$ cat src/rtl/cordic_arbiter_if.sv
// Bus bundle for cordic_arbiter.
// Groups three sets of signals:
//   - the requester side: valid/ready handshake plus the packed mode and operand fields;
//   - the CORDIC datapath side: operands out to the pipe and results back from it;
//   - the response side: valid/ready handshake plus the result fields, and busy.
// Modports:
//   slave  - the arbiter's view of the bundle.
//   master - the environment's view: requesters, CORDIC pipe and response consumer together.
interface cordic_arbiter_if #(
    parameter int unsigned W    = 16,
    parameter int unsigned NREQ = 2
);
    localparam int unsigned IDW = (NREQ > 1) ? $clog2(NREQ) : 1;

    // Requester side, one lane per requester; operand lane i sits at [i*W +: W]
    logic [NREQ-1:0]   req_valid;
    logic [NREQ-1:0]   req_ready;
    logic [NREQ-1:0]   req_m;
    logic [NREQ-1:0]   req_rot_vec;
    logic [NREQ*W-1:0] req_x;
    logic [NREQ*W-1:0] req_y;
    logic [NREQ*W-1:0] req_z;

    // CORDIC datapath side
    logic              cor_m;
    logic              cor_rot_vec;
    logic [W-1:0]      cor_xin;
    logic [W-1:0]      cor_yin;
    logic [W-1:0]      cor_zin;
    logic [W-1:0]      cor_xout;
    logic [W-1:0]      cor_yout;
    logic [W-1:0]      cor_zout;

    // Response side
    logic              rsp_valid;
    logic              rsp_ready;
    logic [IDW-1:0]    rsp_id;
    logic [W-1:0]      rsp_x;
    logic [W-1:0]      rsp_y;
    logic [W-1:0]      rsp_z;
    logic              busy;

    modport slave (
        input  req_valid, req_m, req_rot_vec, req_x, req_y, req_z,
        output req_ready,
        output cor_m, cor_rot_vec, cor_xin, cor_yin, cor_zin,
        input  cor_xout, cor_yout, cor_zout,
        output rsp_valid, rsp_id, rsp_x, rsp_y, rsp_z, busy,
        input  rsp_ready
    );

    modport master (
        output req_valid, req_m, req_rot_vec, req_x, req_y, req_z,
        input  req_ready,
        input  cor_m, cor_rot_vec, cor_xin, cor_yin, cor_zin,
        output cor_xout, cor_yout, cor_zout,
        input  rsp_valid, rsp_id, rsp_x, rsp_y, rsp_z, busy,
        output rsp_ready
    );
endinterface

$ cat src/rtl/cordic_arbiter.sv
// Shares one fully pipelined CORDIC datapath between NREQ requesters.
// Behaviour:
//   - Round-robin grants, at most one per cycle.
//   - A {valid, id} tag pipe runs alongside the CORDIC pipe, LAT stages deep.
//   - Finished results are collected in a DEPTH-entry FIFO.
//   - A credit counter bounds in-flight ops plus FIFO occupancy by DEPTH, so the FIFO
//     never overflows.
// Ports:
//   clk  - clock
//   rst  - synchronous reset, active high
//   bus  - slave modport of cordic_arbiter_if:
//            requester handshake and operands in, CORDIC operands out and results in,
//            response handshake and result out, busy out
module cordic_arbiter #(
    parameter int unsigned W     = 16,
    parameter int unsigned NREQ  = 2,
    parameter int unsigned LAT   = 8,
    parameter int unsigned DEPTH = 8
) (
    input  logic            clk,
    input  logic            rst,
    cordic_arbiter_if.slave bus
);
    localparam int unsigned IDW = (NREQ > 1) ? $clog2(NREQ) : 1;
    localparam int unsigned CW  = $clog2(DEPTH + 1);
    localparam int unsigned PW  = (DEPTH > 1) ? $clog2(DEPTH) : 1;

    // Arbitration and credits
    logic [IDW-1:0]  rr_ptr_q, rr_ptr_d;
    logic [CW-1:0]   cnt_q, cnt_d;
    logic            pop, issue_ok, grant_any;
    logic [NREQ-1:0] grant;
    logic [IDW-1:0]  gid, cand;

    // Tag pipe, stage LAT-1 lines up with cor_*out
    logic            tag_vld_q [LAT];
    logic [IDW-1:0]  tag_id_q  [LAT];

    // Result FIFO
    logic [IDW-1:0]  mem_id [DEPTH];
    logic [W-1:0]    mem_x  [DEPTH];
    logic [W-1:0]    mem_y  [DEPTH];
    logic [W-1:0]    mem_z  [DEPTH];
    logic [PW-1:0]   wr_ptr_q, wr_ptr_d, rd_ptr_q, rd_ptr_d;
    logic [CW-1:0]   fill_q, fill_d;
    logic            push, rsp_valid;

    function automatic logic [PW-1:0] ptr_inc(input logic [PW-1:0] p);
        return (p == PW'(DEPTH - 1)) ? '0 : p + 1'b1;
    endfunction

    assign rsp_valid = (fill_q != '0);
    assign pop       = rsp_valid & bus.rsp_ready;
    assign push      = tag_vld_q[LAT-1];

    // A pop this cycle frees a credit, so a full counter can still issue alongside it
    assign issue_ok  = ({1'b0, cnt_q} - {{CW{1'b0}}, pop}) < (CW+1)'(DEPTH);

    // Round-robin search starting just after the last winner
    always_comb begin
        grant     = '0;
        gid       = '0;
        grant_any = 1'b0;
        cand      = '0;
        if (issue_ok) begin
            for (int unsigned k = 1; k <= NREQ; k++) begin
                cand = IDW'((32'(rr_ptr_q) + k) % NREQ);
                if (!grant_any && bus.req_valid[cand]) begin
                    grant_any = 1'b1;
                    gid       = cand;
                end
            end
        end
        if (grant_any) begin
            grant[gid] = 1'b1;
        end
    end

    assign bus.req_ready = grant;
    assign rr_ptr_d      = grant_any ? gid : rr_ptr_q;
    assign cnt_d         = cnt_q + CW'(grant_any) - CW'(pop);

    // Operand mux; all zero when nothing is granted
    always_comb begin
        bus.cor_m       = 1'b0;
        bus.cor_rot_vec = 1'b0;
        bus.cor_xin     = '0;
        bus.cor_yin     = '0;
        bus.cor_zin     = '0;
        for (int i = 0; i < NREQ; i++) begin
            if (grant[i]) begin
                bus.cor_m       = bus.req_m[i];
                bus.cor_rot_vec = bus.req_rot_vec[i];
                bus.cor_xin     = bus.req_x[i*W +: W];
                bus.cor_yin     = bus.req_y[i*W +: W];
                bus.cor_zin     = bus.req_z[i*W +: W];
            end
        end
    end

    assign wr_ptr_d = push ? ptr_inc(wr_ptr_q) : wr_ptr_q;
    assign rd_ptr_d = pop  ? ptr_inc(rd_ptr_q) : rd_ptr_q;
    assign fill_d   = fill_q + CW'(push) - CW'(pop);

    always_ff @(posedge clk) begin
        if (rst) begin
            rr_ptr_q <= IDW'(NREQ - 1);
            cnt_q    <= '0;
            fill_q   <= '0;
            wr_ptr_q <= '0;
            rd_ptr_q <= '0;
            for (int i = 0; i < LAT; i++) begin
                tag_vld_q[i] <= 1'b0;
                tag_id_q[i]  <= '0;
            end
        end else begin
            rr_ptr_q     <= rr_ptr_d;
            cnt_q        <= cnt_d;
            fill_q       <= fill_d;
            wr_ptr_q     <= wr_ptr_d;
            rd_ptr_q     <= rd_ptr_d;
            tag_vld_q[0] <= grant_any;
            tag_id_q[0]  <= gid;
            for (int i = 1; i < LAT; i++) begin
                tag_vld_q[i] <= tag_vld_q[i-1];
                tag_id_q[i]  <= tag_id_q[i-1];
            end
        end
    end

    // Storage needs no reset; fill_q alone decides what is valid
    always_ff @(posedge clk) begin
        if (push) begin
            mem_id[wr_ptr_q] <= tag_id_q[LAT-1];
            mem_x[wr_ptr_q]  <= bus.cor_xout;
            mem_y[wr_ptr_q]  <= bus.cor_yout;
            mem_z[wr_ptr_q]  <= bus.cor_zout;
        end
    end

    // Credits should make an overflowing push impossible
    always_ff @(posedge clk) begin
        if (!rst) begin
            assert (!(push && (fill_q == CW'(DEPTH))));
        end
    end

    assign bus.rsp_valid = rsp_valid;
    assign bus.rsp_id    = mem_id[rd_ptr_q];
    assign bus.rsp_x     = mem_x[rd_ptr_q];
    assign bus.rsp_y     = mem_y[rd_ptr_q];
    assign bus.rsp_z     = mem_z[rd_ptr_q];
    assign bus.busy      = (cnt_q != '0);
endmodule

$ cat src/flat_wrapper.sv
// flat-port wrapper written by rule: the top's interface ports become plain ports
module cordic_arbiter_flat 
#(
    parameter int unsigned W     = 16,
    parameter int unsigned NREQ  = 2,
    parameter int unsigned LAT   = 8,
    parameter int unsigned DEPTH = 8
)
  (clk, rst, bus_req_valid, bus_req_m, bus_req_rot_vec, bus_req_x, bus_req_y, bus_req_z, bus_req_ready, bus_cor_m, bus_cor_rot_vec, bus_cor_xin, bus_cor_yin, bus_cor_zin, bus_cor_xout, bus_cor_yout, bus_cor_zout, bus_rsp_valid, bus_rsp_id, bus_rsp_x, bus_rsp_y, bus_rsp_z, bus_busy, bus_rsp_ready);
  cordic_arbiter_if #(.W(W), .NREQ(NREQ)) bus_i ();
  input  logic clk;
  input  logic rst;
  input wire logic [$bits(bus_i.req_valid)-1:0] bus_req_valid;
  input wire logic [$bits(bus_i.req_m)-1:0] bus_req_m;
  input wire logic [$bits(bus_i.req_rot_vec)-1:0] bus_req_rot_vec;
  input wire logic [$bits(bus_i.req_x)-1:0] bus_req_x;
  input wire logic [$bits(bus_i.req_y)-1:0] bus_req_y;
  input wire logic [$bits(bus_i.req_z)-1:0] bus_req_z;
  output wire logic [$bits(bus_i.req_ready)-1:0] bus_req_ready;
  output wire logic [$bits(bus_i.cor_m)-1:0] bus_cor_m;
  output wire logic [$bits(bus_i.cor_rot_vec)-1:0] bus_cor_rot_vec;
  output wire logic [$bits(bus_i.cor_xin)-1:0] bus_cor_xin;
  output wire logic [$bits(bus_i.cor_yin)-1:0] bus_cor_yin;
  output wire logic [$bits(bus_i.cor_zin)-1:0] bus_cor_zin;
  input wire logic [$bits(bus_i.cor_xout)-1:0] bus_cor_xout;
  input wire logic [$bits(bus_i.cor_yout)-1:0] bus_cor_yout;
  input wire logic [$bits(bus_i.cor_zout)-1:0] bus_cor_zout;
  output wire logic [$bits(bus_i.rsp_valid)-1:0] bus_rsp_valid;
  output wire logic [$bits(bus_i.rsp_id)-1:0] bus_rsp_id;
  output wire logic [$bits(bus_i.rsp_x)-1:0] bus_rsp_x;
  output wire logic [$bits(bus_i.rsp_y)-1:0] bus_rsp_y;
  output wire logic [$bits(bus_i.rsp_z)-1:0] bus_rsp_z;
  output wire logic [$bits(bus_i.busy)-1:0] bus_busy;
  input wire logic [$bits(bus_i.rsp_ready)-1:0] bus_rsp_ready;
  assign bus_i.req_valid = bus_req_valid;
  assign bus_i.req_m = bus_req_m;
  assign bus_i.req_rot_vec = bus_req_rot_vec;
  assign bus_i.req_x = bus_req_x;
  assign bus_i.req_y = bus_req_y;
  assign bus_i.req_z = bus_req_z;
  assign bus_req_ready = bus_i.req_ready;
  assign bus_cor_m = bus_i.cor_m;
  assign bus_cor_rot_vec = bus_i.cor_rot_vec;
  assign bus_cor_xin = bus_i.cor_xin;
  assign bus_cor_yin = bus_i.cor_yin;
  assign bus_cor_zin = bus_i.cor_zin;
  assign bus_i.cor_xout = bus_cor_xout;
  assign bus_i.cor_yout = bus_cor_yout;
  assign bus_i.cor_zout = bus_cor_zout;
  assign bus_rsp_valid = bus_i.rsp_valid;
  assign bus_rsp_id = bus_i.rsp_id;
  assign bus_rsp_x = bus_i.rsp_x;
  assign bus_rsp_y = bus_i.rsp_y;
  assign bus_rsp_z = bus_i.rsp_z;
  assign bus_busy = bus_i.busy;
  assign bus_i.rsp_ready = bus_rsp_ready;
  cordic_arbiter #(.W(W), .NREQ(NREQ), .LAT(LAT), .DEPTH(DEPTH)) u_core (.clk(clk), .rst(rst), .bus(bus_i));
endmodule
$ cat config.mk
export PLATFORM = ihp-sg13g2
export DESIGN_NAME = cordic_arbiter_flat
export DESIGN_NICKNAME = d
export VERILOG_FILES = /design/src/rtl/cordic_arbiter_if.sv /design/src/rtl/cordic_arbiter.sv /design/src/flat_wrapper.sv
export SDC_FILE = /design/constraint.sdc
export NUM_CORES = 1
export LEC_CHECK = 0
export BUFFER_PORTS_ARGS = -buffer_cell sg13g2_buf_2
export CORE_UTILIZATION = 35
export CTS_CLUSTER_DIAMETER = 120
export DETAILED_ROUTE_END_ITERATION = 6
export PLACE_DENSITY = 0.64
export SLEW_MARGIN = 20
export SYNTH_ARGS = -nofsm -noshare
export SYNTH_HDL_FRONTEND = slang
export SYNTH_SLANG_ARGS = --single-unit
$ cat constraint.sdc
create_clock -name clk -period 1.15 [get_ports clk]
set_input_delay 0.115 -clock clk [delete_from_list [all_inputs] [get_ports clk]]
set_output_delay 0.115 -clock clk [all_outputs]
set_load 0.05 [all_outputs]
# After elaboration in Yosys (flattened, before gate mapping)
# Memories as Yosys holds them, arrays and structs flattened. A register that Yosys moved wholly into a read port is not among the register bits.
# Cells that the tools add are included.
dict set report word_totals {
  mem_bits_ro 0
  memories 6
  ramBits 408
  out_inout_bits 103
  regBits 15
  latchBits 0
  in_bits 153
  wordCells 104
}
# name depth width rd rd_ports_with_merged_regs wr line
set mem_list {}
lappend mem_list {u_core.mem_x 8 16 1 1 1 cordic_arbiter.sv:41} ;# logic [W-1:0] mem_x [DEPTH];
lappend mem_list {u_core.mem_y 8 16 1 1 1 cordic_arbiter.sv:42} ;# logic [W-1:0] mem_y [DEPTH];
lappend mem_list {u_core.mem_z 8 16 1 1 1 cordic_arbiter.sv:43} ;# logic [W-1:0] mem_z [DEPTH];
lappend mem_list {u_core.mem_id 8 1 1 1 1 cordic_arbiter.sv:40} ;# logic [IDW-1:0] mem_id [DEPTH];
lappend mem_list {u_core.tag_id_q 8 1 8 0 8 cordic_arbiter.sv:37} ;# logic [IDW-1:0] tag_id_q [LAT];
lappend mem_list {u_core.tag_vld_q 8 1 8 0 8 cordic_arbiter.sv:36} ;# logic tag_vld_q [LAT];
dict set report classes {
  n_eq_ne 2
  n_mux 55
  shift 0
  n_addsub 9
  div 0
  bitwise_logic 17
  n_reduce_logical 5
  n_mul 0
  order_cmp 5
}
# cell count
set op_table {}
lappend op_table {{16-bit two-way mux} 6}
lappend op_table {{1-bit two-way mux} 37}
lappend op_table {{3-bit two-way mux} 10}
lappend op_table {{1-bit OR} 16}
lappend op_table {{4-bit by 1-bit adder with 4-bit output} 2}
lappend op_table {{4-bit nonzero test} 2}
lappend op_table {{4-bit by 1-bit subtractor with 4-bit output} 2}
lappend op_table {{3-bit by 1-bit adder with 3-bit output, second input constant} 2}
lappend op_table {{3-bit equality test, second input constant} 2}
lappend op_table {{1-bit by 2-bit < comparator with 1-bit output, second input constant} 3}
lappend op_table {{5-bit by 4-bit < comparator with 1-bit output, second input constant} 1}
lappend op_table {{4-bit by 1-bit subtractor with 5-bit output} 1}
lappend op_table {{1-bit adder, second input constant} 2}
lappend op_table {{1-bit logical AND} 2}
lappend op_table {{2-bit two-way mux} 1}
lappend op_table {{1-bit bitwise AND} 1}
lappend op_table {{1-bit demux with 1-bit select} 1}
lappend op_table {{1-bit >= comparator, second input constant} 1}
lappend op_table {{1-bit logical NOT} 1}

# Longest topological paths before layout
# Gate-level depths: netlist of run 1.
dict set report logic_depth {
  word_depth 16
  ltp_mapped 9
  depth_no_buf 6
}

# Worst setup path after synthesis of run 1
# OpenSTA, ideal clock, no wires.
dict set report synth_timing {
  kind {register -> output}
  from {reg u_core.fill_q[2]}
  to {out bus_cor_rot_vec}
  path_slack_ps -407
  path_buffers 4
  stages_incl_launch_ff 10
  t_required_ps 1035
  arrival_time_ps 1442
  cell_sequence {dfrbpq_1 buf_8 nor4_2 nor4_2 xnor2_1 buf_8 nand3_1 buf_8 buf_16 o21ai_1}
}
dict set report synth_via {
  elab_chain_cells 12
  word_cells_on_any_way 14
  cone_classes {1 x add/sub; 3 x order compare; 7 x mux; 1 x bitwise; 2 x reduce/logical}
}
# item line
set synth_rtl {}
lappend synth_rtl {{start: declaration} cordic_arbiter.sv:45} ;# logic [CW-1:0] fill_q, fill_d;
lappend synth_rtl {{start signal: assignment} cordic_arbiter.sv:119} ;# fill_q <= fill_d;
lappend synth_rtl {{4-bit nonzero test (*)} cordic_arbiter.sv:52} ;# assign rsp_valid = (fill_q != '0);
lappend synth_rtl {{1-bit bitwise AND (*)} cordic_arbiter.sv:53} ;# assign pop = rsp_valid & bus.rsp_ready;
lappend synth_rtl {{4-bit by 1-bit subtractor with 5-bit output (*)} cordic_arbiter.sv:57} ;# assign issue_ok = ({1'b0, cnt_q} - {{CW{1'b0}}, pop}) < (CW+1)'(DEPTH);
lappend synth_rtl {{5-bit by 4-bit < comparator with 1-bit output (*)} cordic_arbiter.sv:57}
lappend synth_rtl {{1-bit two-way mux} cordic_arbiter.sv:65} ;# if (issue_ok) begin
lappend synth_rtl {{1-bit by 2-bit < comparator with 1-bit output (not written as such) or 1-bit >= comparator (tied branches)} cordic_arbiter.sv:75} ;# grant[gid] = 1'b1;
lappend synth_rtl {{1-bit logical AND (not written as such)} cordic_arbiter.sv:75}
lappend synth_rtl {{1-bit two-way mux (not written as such)} cordic_arbiter.sv:75}
lappend synth_rtl {{1-bit demux with 1-bit select} cordic_arbiter.sv:75}
lappend synth_rtl {{2-bit two-way mux (*)} cordic_arbiter.sv:74} ;# if (grant_any) begin
lappend synth_rtl {{1-bit two-way mux} cordic_arbiter.sv:91} ;# if (grant[i]) begin
lappend synth_rtl {{1-bit two-way mux (*)} cordic_arbiter.sv:91}
lappend synth_rtl {{end: declaration} flat_wrapper.sv:21} ;# output wire logic [$bits(bus_i.cor_rot_vec)-1:0] bus_cor_rot_vec;
# Mark *: on every way between the ends. The rest lies on a longest branch, timed or not.

# Worst setup path in the final report of run 1
dict set report layout_timing {
  from {reg u_core.cnt_q[0]}
  to {out bus_cor_zin[6]}
}
dict set report layout_via {
  elab_chain_cells 10
  word_cells_on_any_way 12
  cone_classes {1 x add/sub; 3 x order compare; 7 x mux; 1 x reduce/logical}
}
# item line
set layout_rtl {}
lappend layout_rtl {{start: declaration} cordic_arbiter.sv:30} ;# logic [CW-1:0] cnt_q, cnt_d;
lappend layout_rtl {{start signal: assignment} cordic_arbiter.sv:118} ;# cnt_q <= cnt_d;
lappend layout_rtl {{4-bit by 1-bit subtractor with 5-bit output (*)} cordic_arbiter.sv:57}
lappend layout_rtl {{5-bit by 4-bit < comparator with 1-bit output (*)} cordic_arbiter.sv:57}
lappend layout_rtl {{1-bit two-way mux} cordic_arbiter.sv:65}
lappend layout_rtl {{1-bit by 2-bit < comparator with 1-bit output (not written as such) or 1-bit >= comparator (tied branches)} cordic_arbiter.sv:75}
lappend layout_rtl {{1-bit logical AND (not written as such)} cordic_arbiter.sv:75}
lappend layout_rtl {{1-bit two-way mux (not written as such)} cordic_arbiter.sv:75}
lappend layout_rtl {{1-bit demux with 1-bit select} cordic_arbiter.sv:75}
lappend layout_rtl {{2-bit two-way mux (*)} cordic_arbiter.sv:74}
lappend layout_rtl {{16-bit two-way mux} cordic_arbiter.sv:91}
lappend layout_rtl {{16-bit two-way mux (*)} cordic_arbiter.sv:91}
lappend layout_rtl {{end: declaration} flat_wrapper.sv:24} ;# output wire logic [$bits(bus_i.cor_zin)-1:0] bus_cor_zin;
# Marks and branches as above.

==> impl_metrics.ini, run 1 <==
[setup_path]
cp.arrival_ns = 1.59
slowest_stage = buf_4
critical_path_class = reg2out
r2r-end = u_core.cnt_q[1]
crit_chain = nand2b_2, nor4_2, xnor2_1, buf_1, nand3_1, buf_2, o21ai_1, buf_4
cp_slowest_stage_delay_ns = 0.20
reg2regPathDepth = 9
worstSetupStartpointType = flop
regToRegSetupSlack_ns = -0.06
reg2reg_from = u_core.fill_q[1]
required_ns = 1.03
worst-path-buf-inv = 3
end_kind = output port
path_delay_family = buffers and inverters
path_max_fanout = 5

[logic_synthesis]
avgSynthCellArea_sq_um = 26.09
ys_ff_latch = 426
synth_comb_area_leader = multiplexers
yosysSeqAreaShare_pct = 57.08
syn_area_sq_um = 36560
synthXorXnorAreaFrac_pct = 0.4367
synthMuxAreaShare_pct = 32.20
yosys_warnings = 1
syn_inst = 1401
synth-simple-area-share_pct = 3.276
synth_ff_type = dfrbpq_1
ys_types = 31
synth_compound_area_share_pct = 1.647

[power_and_ir_drop]
pwr-share-seq_pct = 56.1
power_density_nw_per_um2 = 750.8
totalPowerFinal_w = 0.03649
p_sw_share_pct = 17.35
peakVddDrop_mv = 10.43
p_leak_nw = 3874
switching_power_w = 0.006330
p_comb_share_pct = 9.0
p_clk_share_pct = 34.9
internal-power_w = 0.03016

[route]
wl_metal4_mm = 1.393
drc_errors = 0
wl_metal3_mm = 34.57
initialDrtViolationCount = 590
via_count = 12520
viasPerCell = 5.683
drt_pass1_iterations = 5
wl_mm = 71.33
detail_route.wl_per_cell_um = 32.38
wl_metal2_mm = 35.35
final_antenna_net_count = 0

[floorplan]
dieWidth_um = 358.2
io_pins = 256
core_sq_um = 103600
start_util_pct = 35.27
die_h_um = 358.2
std_cell_rows = 85
dieArea_sq_um = 128300
nWellTaps = 0

[cells_and_area]
final_area_sq_um = 48600
finish.utilization_pct = 46.90
area_growth_pct = 32.94
n_fill_cell = 5585
drive_above_1_share_pct = 24.38
antenna-diode-count = 0
finalNetCount = 2354

[global_routing]
grt_max_degree = 9
grt_pass1_vias = 14020
grtUsageTotal_pct = 7.151
grt_pass1_wl_mm = 106.2
grt-ovfl-total = 0
antenna_found_initial = 0

[place]
place.gp.congestion = 0.6269
postPlaceCellArea_sq_um = 43200
numPortBuffers = 255
hpwl_mm = 52.73

[sta]
slew-limit-headroom_pct = 89.57
min_period_ns = 1.703
finalMaxSlewViolations = 0
fin_crit_sh_pct = 148.1
worst_slack_ns = -0.5534
clock_skew_ns = 0.007666
finalSetupViolCount = 112
hold_ws_ns = 0.07272
max_freq_ghz = 0.5871
tightest_slew_ns = 0.2616
hold_viol_final = 0
rsz0062_at_grt = yes
drv_fanout = 0

[run_status]
violations = setup timing
status = complete, but fails checks

[worst_hold_path]
min_from = bus_cor_yout[13]
whs_path_depth = 2
hold_end = u_core.mem_y[4][13]
hold_class = in2reg

[clocking]
cts-root-buf = buf_16
clock_sinks = 426
path_clk_slew_ns = 0.02
tritoncts = built
numCtsBuffers = 63
htree_levels = 3
clock_latency_ns = 0.29
cts_max_path_buffers = 3

[job]
drv_cap = 0
how the worst max path moves through the flow:
stage                           startpoint               to  slack [ns]  cells past startpoint
final                      u_core.cnt_q[0]   bus_cor_zin[6]       -0.55                      8
after global routing       u_core.cnt_q[0]  bus_cor_zin[12]       -0.69                      9
after CTS                  u_core.cnt_q[0]   bus_cor_zin[6]       -0.61                      8
after detailed placement  u_core.fill_q[3]  bus_cor_zin[15]       -0.43                     10
after global placement     u_core.cnt_q[0]   bus_cor_yin[0]       -0.29                      9
after floorplan           u_core.fill_q[3]  bus_cor_rot_vec       -0.40                      9
per-stage QoR:
stage	setup TNS, ns	setup WS (ns)	instances
3_5_place_dp	-14.25	-0.4299	2104
6_report	-37.44	-0.5534	2203
2_1_floorplan	-20.09	-0.4032	1826
3_3_place_gp	-11.31	-0.2882	2103
5_1_grt	-51.49	-0.6900	2203
4_1_cts	-44.51	-0.6108	2186
area by class of cell:
| type | count | area [sq um] | area share [%] |
|---|---|---|---|
| Clock buffer | 66 | 2994 | 6.160 |
| Clock inverter | 1 | 5.443 | 0.01120 |
| Inverter | 61 | 359.3 | 0.7392 |
| Multi-Input combinational cell | 749 | 13830 | 28.46 |
| Sequential cell | 426 | 20870 | 42.95 |
| Tie cell | 426 | 3092 | 6.361 |
| Timing Repair Buffer | 474 | 7444 | 15.32 |
cell usage in the layout (no fill, tap or decap), types with 2 or more instances in the layout:
| cell type | Yosys | layout |
|---|---|---|
| mux2_1 | 443 | 425 |
| nor3_1 | 2 | 2 |
| a21oi_1 | 4 | 3 |
| inv_1 | 61 | 59 |
| mux4_1 | 98 | 98 |
| a22oi_1 | 3 | 3 |
| a221oi_1 | 2 | 2 |
| buf_8 | 4 | 105 |
| nor2_2 | 0 | 11 |
| and2_1 | 3 | 2 |
| buf_4 | 9 | 99 |
| nand2_2 | 0 | 3 |
| dfrbpq_2 | 0 | 3 |
| nand2_1 | 6 | 3 |
| buf_16 | 5 | 98 |
| nand3b_1 | 2 | 2 |
| nor2_1 | 27 | 16 |
| o21ai_1 | 54 | 54 |
| nand4_1 | 3 | 3 |
| nor2b_1 | 17 | 17 |
| buf_1 | 87 | 48 |
| nand2b_2 | 1 | 3 |
| buf_2 | 59 | 189 |
| mux2_2 | 0 | 18 |
| dfrbpq_1 | 426 | 423 |
| nand3_1 | 60 | 60 |
| nor4_2 | 2 | 2 |
| tiehi | 1 | 426 |
| a21oi_2 | 1 | 2 |
| xor2_1 | 5 | 5 |
| xnor2_1 | 6 | 6 |
| inv_8 | 0 | 2 |
| nand2b_1 | 7 | 5 |
synthesized netlist by cell type, types with 2 or more instances:
cell type / n / area share, %
mux2_1: 443 / 22
dfrbpq_1: 426 / 57
mux4_1: 98 / 10
buf_1: 87 / 1.7
inv_1: 61 / 0.91
nand3_1: 60 / 1.5
buf_2: 59 / 1.5
o21ai_1: 54 / 1.3
nor2_1: 27 / 0.54
nor2b_1: 17 / 0.42
buf_4: 9 / 0.36
nand2b_1: 7 / 0.17
nand2_1: 6 / 0.12
xnor2_1: 6 / 0.24
buf_16: 5 / 0.62
xor2_1: 5 / 0.20
a21oi_1: 4 / 0.099
buf_8: 4 / 0.26
a22oi_1: 3 / 0.089
and2_1: 3 / 0.074
nand4_1: 3 / 0.089
a221oi_1: 2 / 0.079
nand3b_1: 2 / 0.069
nor3_1: 2 / 0.050
nor4_2: 2 / 0.12
cells by family (layout without fill, tap and decap cells):
family | Yosys count | after routing
AO/OA/AOI/OAI | 64 | 64
XOR/XNOR | 11 | 11
buffers and inverters | 225 | 602
flip-flops | 426 | 426
multiplexers | 541 | 541
other | 1 | 426
AND/OR/NAND/NOR | 133 | 133
flip-flops by register name, summed over array words and instances, names as in the netlist, named ones only:
signal            cells
u_core.cnt_q          4
u_core.fill_q         4
u_core.mem_id         8
u_core.mem_x        128
u_core.mem_y        128
u_core.mem_z        128
u_core.rd_ptr_q       3
u_core.rr_ptr_q       1
u_core.tag_id_q       8
u_core.tag_vld_q      8
u_core.wr_ptr_q       3
repair_timing:
| item | in CTS | in global routing |
|---|---|---|
| setup buffers | 16 | 23 |
| pin swaps | 10 | 7 |
| setup endpoints to repair | 132 | 254 |
| hold buffers | 1 | 0 |
| hold endpoints to repair | 1 | 0 |
| resized for setup | 211 | 76 |
worst reg2reg max path, stage delays in order (launching register included):
cell and delay, ns:
dfrbpq_2 0.19, nor4_2 0.19, buf_1 0.11, buf_2 0.08, buf_8 0.08, inv_8 0.03, a21oi_2 0.12, a22oi_1 0.09
o21ai_1 0.11, a221oi_1 0.10
layer usage:
metal | vias up | part of all wire, % | GRT usage, %
Metal5 | - | 0.025 | 0
Metal4 | 2 | 2.0 | 0.2698
Metal3 | 178 | 48 | 12.79
Metal2 | 5716 | 50 | 15.76
Metal1 | 6624 | - | -
power groups by stage:
stage / clock network (W) / registers, W / logic [W]
floorplan: 0 / 0.0206 / 0.00195
global placement: 0 / 0.0206 / 0.00269
detailed placement: 0 / 0.0206 / 0.00273
CTS: 0.0129 / 0.0205 / 0.00316
global route: 0.0134 / 0.0205 / 0.00348
finish: 0.0127 / 0.0205 / 0.00328
No activity file was read; power rests on OpenSTA's default activity.
==> run 2: changes to the inputs <==
CORE_MARGIN = 18   (was not set)
PLACE_DENSITY = 0.62   (was 0.64)
clock period = 2.1 ns   (was 1.15 ns; I/O delays follow)
==> impl_metrics.ini, run 2 (synthesis gave the netlist of run 1 again) <==
[run_status]
status = complete, no violations

[place]
dp_slack_ns = 0.2934
place.gp.congestion = 0.6237
post-place-cells = 2057
hpwl_mm = 51.40
numPortBuffers = 255

[setup_path]
cp.arrival_ns = 1.70
worstSetupPathDepth = 9
reg2regPathDepth = 5
cpMostUsedCell = buf_2
critical_path_class = reg2out
slowest_stage = dfrbpq_1
worstSetupStartpointType = flop
required_ns = 1.89
worst-path-buf-inv = 4
crit_chain = nand2b_2, nor4_2, xnor2_1, buf_2, buf_2, buf_4, nand3_1, o21ai_1, buf_2
path_delay_family = buffers and inverters
end_kind = output port
path_max_fanout = 8
cp_slowest_stage_delay_ns = 0.19

[job]
drv_cap = 0

[cells_and_area]
drive_above_1_share_pct = 17.39
stdcell_count = 2128
most-common-layout-cells = mux2_1, tiehi, dfrbpq_1
layout_commonest_cell = mux2_1
antenna-diode-count = 0
n_fill_cell = 5917
largestRegisters = u_core.mem_x (128), u_core.mem_y (128), u_core.mem_z (128)
finalNetCount = 2279
area_growth_pct = 21.90

[route]
initialDrtViolationCount = 477
drc_errors = 0
final_antenna_net_count = 0
wl_metal2_mm = 32.78
viasPerCell = 5.676
wl_mm = 68.32
wl_metal3_mm = 34.65
drt_pass1_iterations = 4
wl_metal4_um = 891
via_count = 12080
detail_route.wl_per_cell_um = 32.11

[clocking]
cts_max_path_buffers = 3
htree_levels = 3
clock_latency_ns = 0.29
tritoncts = built
path_clk_slew_ns = 0.02
numCtsBuffers = 63
cts-root-buf = buf_16
clock_sinks = 426

[global_routing]
antenna_found_initial = 0
grt_max_degree = 9
grt_pass1_vias = 13850
grt_pass1_wl_mm = 102.7
grt-ovfl-total = 0
grtUsageTotal_pct = 6.883

[floorplan]
dieArea_sq_um = 129000
start_util_pct = 35.27
std_cell_rows = 85
nWellTaps = 0
io_pins = 256
core_sq_um = 103600
die_h_um = 359.2
dieWidth_um = 359.2

[power_and_ir_drop]
p_leak_nw = 3987
power_density_nw_per_um2 = 440.9
peakVddDrop_mv = 7.080

[sta]
rsz0062_at_grt = no
finalSetupViolCount = 0
drv_fanout = 0
fin_crit_sh_pct = 91.17
worst_slack_ns = 0.1854
min_period_ns = 1.915
slew-limit-headroom_pct = 78.12
setup-tns-final_ns = 0
clock_skew_ns = 0.01119
max_freq_ghz = 0.5223
tightest_slew_ns = 0.5487
hold_ws_ns = 0.09778
hold_viol_final = 0
finalMaxSlewViolations = 0

[worst_hold_path]
whs_path_depth = 2
hold_class = in2reg
run 2: routing by layer:
| layer | track usage [%] | up-vias |
|---|---|---|
| Metal1 | - | 6459 |
| Metal2 | 14.70 | 5508 |
| Metal3 | 12.77 | 110 |
| Metal4 | 0.1899 | 2 |
| Metal5 | 0 | - |
run 2: through the flow:
| step | cell area (sq um) | power (W) | util (%) |
|---|---|---|---|
| after detailed placement | 41510 | 0.01274 | 40.05 |
| after CTS | 44530 | 0.01973 | 42.97 |
| final | 44570 | 0.01965 | 43.00 |
| after floorplan | 39640 | 0.01233 | - |
| after global routing | 44570 | 0.02015 | 43.00 |
| after global placement | 41510 | 0.01272 | 40.05 |
run 2: final cells by class:
cell class | instances | area [sq um] | share of cell area (%)
tie | 426 | 3092 | 6.938
multi-input combinational | 749 | 13730 | 30.81
timing repair buffer | 399 | 3540 | 7.943
clock buffer | 66 | 2994 | 6.718
inverter | 61 | 332.0 | 0.7451
clock inverter | 1 | 5.443 | 0.01221
sequential | 426 | 20870 | 46.83
run 2: where the power goes:
| part | switching, W | total (W) | internal [W] |
|---|---|---|---|
| registers | 0.0000782 | 0.0112 | 0.0111 |
| clock network | 0.00242 | 0.00699 | 0.00457 |
| logic | 0.000921 | 0.00144 | 0.000519 |
run 2: timing repair:
action                                  in CTS  in global routing
endpoints found under the setup margin      11                 20
pin swaps                                    2                  2
setup buffers                                1                  3
hold buffers                                 0                  0
gates resized for setup                      2                  4
run 2: final timing paths:
path | endpoint | from | slack (ns)
setup reg to reg | u_core.mem_z[2][10] | u_core.tag_vld_q[1][3] | 0.44
hold reg to reg | u_core.tag_id_q[1][3] | u_core.tag_id_q[1][2] | 0.25
setup / recovery | bus_cor_rot_vec | u_core.cnt_q[0] | 0.19
hold / removal | u_core.cnt_q[0] | rst | 0.1
==> run 3: changes to the inputs <==
RECOVER_POWER = 25   (was not set)
==> impl_metrics.ini, run 3 (synthesis gave the netlist of run 1 again) <==
[power_and_ir_drop]
power_density_nw_per_um2 = 441.1
internal-power_w = 0.01623
p_leak_nw = 3987
p_clk_share_pct = 35.6
pwr-share-seq_pct = 57.1
switching_power_w = 0.003418
p_sw_share_pct = 17.39
p_comb_share_pct = 7.3
peakVddDrop_mv = 7.119

[place]
place.gp.congestion = 0.6237
hpwl_mm = 51.40
postPlaceCellArea_sq_um = 41510
dp_slack_ns = 0.2934
numPortBuffers = 255

[floorplan]
start_util_pct = 35.27
core_sq_um = 103600
die_h_um = 359.2
std_cell_rows = 85
dieArea_sq_um = 129000
nWellTaps = 0
io_pins = 256
dieWidth_um = 359.2

[clocking]
path_clk_slew_ns = 0.02
htree_levels = 3
tritoncts = built
clock_latency_ns = 0.29
clock_sinks = 426
cts_max_path_buffers = 3
cts-root-buf = buf_16
numCtsBuffers = 63
postCtsHoldBufs = 0

[setup_path]
required_ns = 1.89
cpMostUsedCell = buf_2
slowest_stage = dfrbpq_1
path_max_fanout = 8
cp_slowest_stage_delay_ns = 0.19
critical_path_class = reg2out
regToRegSetupSlack_ns = 0.46
crit_chain = nand2b_2, nor4_2, xnor2_1, buf_2, buf_2, buf_4, nand3_1, o21ai_1, buf_2
cp.arrival_ns = 1.71
worstSetupStartpointType = flop
end_kind = output port

[sta]
max_freq_ghz = 0.5221
finalSetupViolCount = 0
setup-tns-final_ns = 0
clock_skew_ns = 0.01117
finalMaxSlewViolations = 0
fin_crit_sh_pct = 91.20
worst_slack_ns = 0.1848
rsz0062_at_grt = no
drv_fanout = 0
slew-limit-headroom_pct = 78.82
hold_viol_final = 0
min_period_ns = 1.915
tightest_slew_ns = 0.5311

[route]
initialDrtViolationCount = 434
via_count = 12110
drt_pass1_iterations = 4
final_antenna_net_count = 0
detail_route.wl_per_cell_um = 32.14
viasPerCell = 5.690
drc_errors = 0
wl_mm = 68.38

[cells_and_area]
most-common-layout-cells = mux2_1, tiehi, dfrbpq_1
area_growth_pct = 21.84
final_area_sq_um = 44540
antenna-diode-count = 0
largestRegisters = u_core.mem_x (128), u_core.mem_y (128), u_core.mem_z (128)
drive_above_1_share_pct = 17.01
layout_commonest_cell = mux2_1
finalNetCount = 2279

[global_routing]
grt-ovfl-total = 0
grt_pass1_wl_mm = 102.7
grtUsageTotal_pct = 6.883
grt_max_degree = 9
grt_pass1_vias = 13850
antenna_found_initial = 0

[run_status]
status = complete, no violations

[job]
drv_cap = 0

[worst_hold_path]
hold_class = in2reg
## run 3: cell type report
class | count | area (sq um)
Clock buffer | 66 | 2994
Fill cell | 5920 | 59100
Clock inverter | 1 | 5.443
Inverter | 61 | 332.0
Timing Repair Buffer | 399 | 3522
Sequential cell | 426 | 20870
Multi-Input combinational cell | 749 | 13730
Tie cell | 426 | 3092
## run 3: what timing repair did
action | 4_1_cts | 5_1_grt
gates cloned | 0 | 0
gates resized for setup | 2 | 4
setup endpoints to repair | 11 | 20
pin swaps | 2 | 2
setup buffers | 1 | 3
## run 3: worst paths after layout
path	from	end	cells past startpoint
max reg2reg	u_core.tag_vld_q[1][3]	u_core.mem_z[2][10]	5
max	u_core.cnt_q[0]	bus_cor_rot_vec	9
min reg2reg	u_core.tag_id_q[1][2]	u_core.tag_id_q[1][3]	1
min	rst	u_core.cnt_q[0]	2
## run 3: power groups by stage
stage / clock [W] / sequential, W / combinational, W
detailed placement: 0 / 0.0113 / 0.00143
CTS: 0.00707 / 0.0112 / 0.00144
finish: 0.00699 / 0.0112 / 0.00144
floorplan: 0 / 0.0113 / 0.00106
global placement: 0 / 0.0113 / 0.00142
global route: 0.00737 / 0.0112 / 0.00155
## run 3: per-layer routing
layer   vias to the layer above  routed length (um)  track usage (%)
Metal1                     6457                   -                -
Metal2                     5538               32870            14.70
Metal3                      110               34630            12.77
Metal4                        4                 879           0.1899
Metal5                        -                   3                0
## run 3: worst max-delay path: cells and delay by family (launching register included)
family | cells | cell delay [ns]
buffers and inverters | 4 | 0.58
AND/OR/NAND/NOR | 3 | 0.41
flip-flops | 1 | 0.19
XOR/XNOR | 1 | 0.17
AO/OA/AOI/OAI | 1 | 0.07
## run 3: metrics by stage
step / utilization [%] / power [W] / hold slack (ns) / cells
detailed placement: 40.05 / 0.01274 / 0.2489 / 2057
CTS: 42.97 / 0.01973 / 0.04904 / 2125
global placement: 40.05 / 0.01272 / 0.2494 / 2057
global route: 42.98 / 0.02015 / 0.09574 / 2128
finish: 42.98 / 0.01965 / 0.1441 / 2128
floorplan: - / 0.01233 / 0.2464 / 1826
